<file path="config.mk">
export PLATFORM = asap7
export DESIGN_NAME = atwd_ped_subtract
export DESIGN_NICKNAME = d
export VERILOG_FILES = /design/src/rtl/atwd_ped_subtract.sv
export SDC_FILE = /design/constraint.sdc
export NUM_CORES = 1
export LEC_CHECK = 0
export BUFFER_PORTS_ARGS = -buffer_cell BUFx2_ASAP7_75t_R
export CORE_MARGIN = 2.5
export CORE_UTILIZATION = 40
export CORNER = WC
export CTS_CLUSTER_SIZE = 10
export DETAILED_ROUTE_END_ITERATION = 10
export GPL_TIMING_DRIVEN = 0
export MAX_ROUTING_LAYER = M5
export REMOVE_ABC_BUFFERS = 1
export SYNTH_ARGS = -nofsm -noshare
export SYNTH_HDL_FRONTEND = slang
export SYNTH_SLANG_ARGS = --single-unit
</file>
<file path="constraint.sdc">
# times in ps, capacitances in fF
create_clock -name clock -period 660 [get_ports clock]
set_clock_uncertainty 20 [all_clocks]
set_input_delay 132 -clock clock [delete_from_list [all_inputs] [get_ports clock]]
set_output_delay 132 -clock clock [all_outputs]
set_load 2 [all_outputs]
</file>
<file path="src/rtl/atwd_ped_subtract.sv">
// -----------------------------------------------------------------------------
// atwd_ped_subtract
//   Read side of the ATWD pedestal RAM (512 x 10 bit, 4 channels x 128 samples).
//   Streams one ATWD channel waveform, drives the pedestal RAM read address for
//   every sample, subtracts the stored pedestal, adds PED_OFFSET and saturates
//   the result to the DATA_W unsigned range.
//
// Ports
//   clock, reset        system clock (shared with the RAM), async active-high reset
//   enable, start, chan start a waveform on chan (IDLE only, enable must be 1)
//   in_valid/in_ready   raw sample stream, in_data is the raw sample
//   ped_rdaddress       RAM read address {chan, idx}; RAM q (ped_q) is 1 cycle later
//   out_valid/out_ready corrected sample stream, out_data / out_last
//   busy, done          busy from accepted start until done; done pulses on the
//                       handshake of the last output sample
//   sat_count           clamped samples in the current waveform, sticks at 255
//   state_dbg           current FSM state (IDLE=0, RUN=1, DRAIN=2)
//
// Handshake: a transfer happens on a rising clock edge where valid & ready are
// both 1. A producer holding valid high keeps its data stable until that edge;
// ready may depend combinationally on the consumer state but never on valid.
// -----------------------------------------------------------------------------
module atwd_ped_subtract #(
   parameter int DATA_W     = 10,
   parameter int ADDR_W     = 9,
   parameter int SAMPLES    = 128,
   parameter int PED_OFFSET = 0
) (
   input  logic              clock,
   input  logic              reset,
   input  logic              enable,
   input  logic              start,
   input  logic [1:0]        chan,
   input  logic              in_valid,
   input  logic [DATA_W-1:0] in_data,
   output logic              in_ready,
   output logic [ADDR_W-1:0] ped_rdaddress,
   input  logic [DATA_W-1:0] ped_q,
   output logic              out_valid,
   output logic [DATA_W-1:0] out_data,
   output logic              out_last,
   input  logic              out_ready,
   output logic              busy,
   output logic              done,
   output logic [7:0]        sat_count,
   output logic [1:0]        state_dbg
);

   localparam int IDX_W = ADDR_W - 2;
   localparam int AW    = DATA_W + 2;
   localparam logic [IDX_W-1:0]     IDX_MAX = IDX_W'(SAMPLES - 1);
   localparam logic signed [AW-1:0] OFFSET  = AW'(PED_OFFSET);
   localparam logic signed [AW-1:0] MAX_VAL = AW'((1 << DATA_W) - 1);

   typedef enum logic [1:0] {
      S_IDLE  = 2'd0,
      S_RUN   = 2'd1,
      S_DRAIN = 2'd2
   } state_t;

   state_t            state_q, state_d;
   logic [1:0]        chan_q, chan_d;
   logic [IDX_W-1:0]  idx_q, idx_d;
   logic              clear_sat;

   // Stage 1: raw sample waiting for its pedestal word from the RAM.
   logic              s1_valid_q;
   logic              s1_last_q;
   logic [DATA_W-1:0] s1_data_q;
   logic [ADDR_W-1:0] s1_addr_q;

   // Output register.
   logic              out_valid_q;
   logic              out_last_q;
   logic [DATA_W-1:0] out_data_q;
   logic [7:0]        sat_q;

   logic              adv;
   logic              in_ready_c;
   logic              accept;
   logic              done_c;
   logic signed [AW-1:0] diff;
   logic [DATA_W-1:0] clamped;
   logic              clamp_hit;

   // ---------------------------------------------------------------- handshake
   always_comb begin
      adv        = !out_valid_q || out_ready;
      in_ready_c = (state_q == S_RUN) && (!s1_valid_q || adv);
      accept     = in_valid && in_ready_c;
      done_c     = (state_q == S_DRAIN) && out_valid_q && out_ready && out_last_q;
      // While stage 1 is stalled the RAM keeps re-reading the word of the
      // sample it holds, so ped_q stays matched to s1_data_q.
      ped_rdaddress = accept ? {chan_q, idx_q} : s1_addr_q;
   end

   // ---------------------------------------------------------------- arithmetic
   always_comb begin
      diff      = $signed({2'b00, s1_data_q}) - $signed({2'b00, ped_q}) + OFFSET;
      clamped   = diff[DATA_W-1:0];
      clamp_hit = 1'b0;
      if (diff[AW-1]) begin
         clamped   = '0;
         clamp_hit = 1'b1;
      end else if (diff > MAX_VAL) begin
         clamped   = '1;
         clamp_hit = 1'b1;
      end
   end

   // ---------------------------------------------------------------- FSM
   always_ff @(posedge clock or posedge reset) begin
      if (reset) begin
         state_q <= S_IDLE;
         chan_q  <= 2'd0;
         idx_q   <= '0;
      end else begin
         state_q <= state_d;
         chan_q  <= chan_d;
         idx_q   <= idx_d;
      end
   end

   always_comb begin
      state_d   = state_q;
      chan_d    = chan_q;
      idx_d     = idx_q;
      clear_sat = 1'b0;
      case (state_q)
         S_IDLE: begin
            if (start && enable) begin
               state_d   = S_RUN;
               chan_d    = chan;
               idx_d     = '0;
               clear_sat = 1'b1;
            end
         end
         S_RUN: begin
            if (accept) begin
               // idx stops at the last sample instead of wrapping.
               if (idx_q == IDX_MAX) state_d = S_DRAIN;
               else                  idx_d   = idx_q + 1'b1;
            end
         end
         S_DRAIN: begin
            if (done_c) state_d = S_IDLE;
         end
         default: state_d = S_IDLE;
      endcase
   end

   // ---------------------------------------------------------------- pipeline
   always_ff @(posedge clock or posedge reset) begin
      if (reset) begin
         s1_valid_q <= 1'b0;
         s1_last_q  <= 1'b0;
         s1_data_q  <= '0;
         s1_addr_q  <= '0;
      end else if (accept) begin
         s1_valid_q <= 1'b1;
         s1_last_q  <= (idx_q == IDX_MAX);
         s1_data_q  <= in_data;
         s1_addr_q  <= {chan_q, idx_q};
      end else if (adv) begin
         s1_valid_q <= 1'b0;
      end
   end

   always_ff @(posedge clock or posedge reset) begin
      if (reset) begin
         out_valid_q <= 1'b0;
         out_last_q  <= 1'b0;
         out_data_q  <= '0;
      end else if (adv) begin
         out_valid_q <= s1_valid_q;
         out_last_q  <= s1_valid_q && s1_last_q;
         if (s1_valid_q) out_data_q <= clamped;
      end
   end

   always_ff @(posedge clock or posedge reset) begin
      if (reset) begin
         sat_q <= 8'd0;
      end else if (clear_sat) begin
         sat_q <= 8'd0;
      end else if (s1_valid_q && adv && clamp_hit && (sat_q != 8'hFF)) begin
         sat_q <= sat_q + 8'd1;
      end
   end

   // ---------------------------------------------------------------- outputs
   assign in_ready  = in_ready_c;
   assign out_valid = out_valid_q;
   assign out_data  = out_data_q;
   assign out_last  = out_last_q;
   assign busy      = (state_q != S_IDLE);
   assign done      = done_c;
   assign sat_count = sat_q;
   assign state_dbg = state_q;

endmodule

</file>
==> metrics <==
Top FF cell, synth DFFASRHQNx1; Final Core Density 52.2%; Die X-Extent 15.4 um; sequential fraction of the synthesis area 45.1%; Leak 492 nW; DP Wirelength 738 um; RSZ-0062 raised after global routing no; CP max-delay cell DFFASRHQNx1; Critical Path RT 508 ps; peak supply drop 2.00 mV; most frequent cells in the layout BUFx2 (76), DFFASRHQNx1 (52), TIEHIx1 (52); first-pass GRT wire length 1460 um; vias in the first global route 2,812; largest net degree at the start of global routing 25; vias 3,073; antenna-violating nets left 0; Slew @ Worst Pin 167 ps; DRT Pass-1 Iters 3; Row Count 37; design area 54.0 um2; Nets 449; CP max stage delay 109 ps; diode count 0; Initial Util 42.2%; CTS Sinks 52; Root Driver BUFx2; Crit Path Max Fanout 18; Final setup viols 0; Setup crit start kind flip-flop; max frequency 1.58 GHz; Syn Area/Cell 0.147 um2; Total GRT Usage 6.13%; commonest non-fill, non-tap cell in the layout BUFx2; ys async rst share 100%; hold_buf cts 0; DP Area 52.7 um2; Pins Over Slew Limit 0; post-synthesis to final-layout area growth 23.7%; Worst setup EP type primary output; Overflow after GRT 0; WS Path Type flip-flop to primary output; pwr dens 7070 nW/um2; crit-path most repeated cell BUFx6f; die area 239 um2; minimum hold slack 23.0 ps; status complete, no violations; fin crit period 634 ps; CORE AREA 104 um2; Layout fillers 579; Final Wtd Congestion 0.615; layout cell share with drive strength beyond 1 36.8%; H-tree levels 2; Post-Syn Area 43.7 um2; maximum clock path buffer count 2; slew margin rel. 47.9%; I/O pin cnt 62; Detailed Route Iter0 Violations 81; Post-Syn Instances 298; max cap viols 0; DR vias/cell 6.21; worst-skew pair later-pin latency 87 ps; Cell variety after synth 41; Die Span Y 15.4 um; WP data arrival 482 ps; DRC 0; CTS buffer count 5; CTS tree built; fin crit share 96.1%; Ys Warns 1; Hold Crit Class input port to async pin; FF/Latch Area 19.7 um2; CP Cell Sequence OR3x1 > AND3x4 > NAND2x2 > BUFx6f > BUFx6f > NAND2x1 > OA21x2 > BUFx2; WL/cell 1.88 um; Clk pin slew, worst setup/hold paths 69 ps; DRT Wirelength 931 um; Yosys reg bits 52; final hold vios 0; Multi-input gate area 21.6 um2; port buffer count 61
worst max-delay path: cells and delay by family (launching register included):
family / cells / cell delay [ps]
compound gates: 1 / 30
buf+inv: 3 / 102
flops: 1 / 109
simple gates: 4 / 145
what timing repair did:
item                       4_1_cts  5_1_grt
gates resized for setup          3        0
setup buffers                    7        1
pin swaps                        2        1
setup endpoints to repair        8        4
per-layer routing:
layer | vias up | global-route usage (%) | wire [um]
M7 | - | - | 0
M5 | 0 | 1.97 | 54
M6 | 0 | - | 0
M4 | 45 | 2.27 | 86
M2 | 1669 | 9.98 | 356
M1 | 1202 | - | -
M3 | 157 | 8.89 | 433
cell usage after synthesis (6+ instances only):
master / n / share of area, %
XNOR2x2: 7 / 2.6
INVx1: 36 / 3.6
NAND2x1: 29 / 5.8
OA21x2: 21 / 4.9
OR3x1: 11 / 2.2
XOR2x2: 8 / 2.9
NOR2x1: 8 / 1.6
DFFASRHQNx1: 52 / 45
AO21x1: 18 / 3.6
OAI22x1: 8 / 2.7
AOI21x1: 10 / 2.7
AND3x1: 15 / 3.0
OR2x2: 11 / 2.2
AND2x2: 9 / 1.8
BUFx2: 6 / 1.0
metrics by stage:
| step | setup WS, ps | power, mW | cells | setup TNS, ps |
|---|---|---|---|---|
| 4_1_cts | 1.97 | 0.386 | 495 | 0 |
| 6_report | 25.8 | 0.382 | 495 | 0 |
| 2_1_floorplan | -27.2 | 0.299 | 339 | -119 |
| 3_3_place_gp | -156 | 0.341 | 474 | -1634 |
| 3_5_place_dp | -21.7 | 0.346 | 480 | -64.1 |
| 5_1_grt | 3.73 | 0.400 | 495 | 0 |
area by class of cell:
cell class              instances  area share (%)
clock buffers                   8            1.27
inverters                      37            3.08
multi-input cells             198            39.9
flip-flops and latches         52            36.5
well taps                      74            3.99
tie cells                      52            4.21
repair buffers                 74            11.0
registers in the layout (all words and copies together) (netlist names):
| register | count |
|---|---|
| out_data | 10 |
| s1_data_q | 10 |
| s1_addr_q | 9 |
| sat_count | 8 |
| idx_q | 7 |
| chan_q | 2 |
| state_dbg | 2 |
| out_last | 1 |
| out_valid | 1 |
| s1_last_q | 1 |
| s1_valid_q | 1 |
kinds of logic after synthesis:
group	share of synthesized area [%]
AOI/OAI and AO/OA	19.5
xor gates and xnor gates	5.51
adders and majority gates	1.97
buffers and inverters	5.74
DFF	45.1
other	0.100
and+or+nand+nor	22.1
power breakdown:
group	internal (mW)	switching, mW
Combinational	0.106	0.104
Sequential	0.110	0.0269
Clock	0.0124	0.0224
Total	0.228	0.153
worst paths after layout:
kind                            cells after the start                       end                startpoint  slack, ps
worst min register to register                      1    s1_addr_q[6]$_DFF_PP0_    s1_addr_q[6]$_DFF_PP0_         57
worst max-delay path                                8          ped_rdaddress[4]    s1_valid_q$_DFFE_PP0P_         26
min in group clock                                  2  s1_data_q[1]$_DFFE_PP0P_                in_data[1]         46
worst max register to register                      8   out_data[8]$_DFFE_PP0P_  s1_data_q[0]$_DFFE_PP0P_         65
worst min-delay path                                2    s1_addr_q[1]$_DFF_PP0_                     reset         23
max in group asynchronous                           4  s1_data_q[9]$_DFFE_PP0P_                     reset        461
Note: power is estimated with default switching activity, not from simulation.
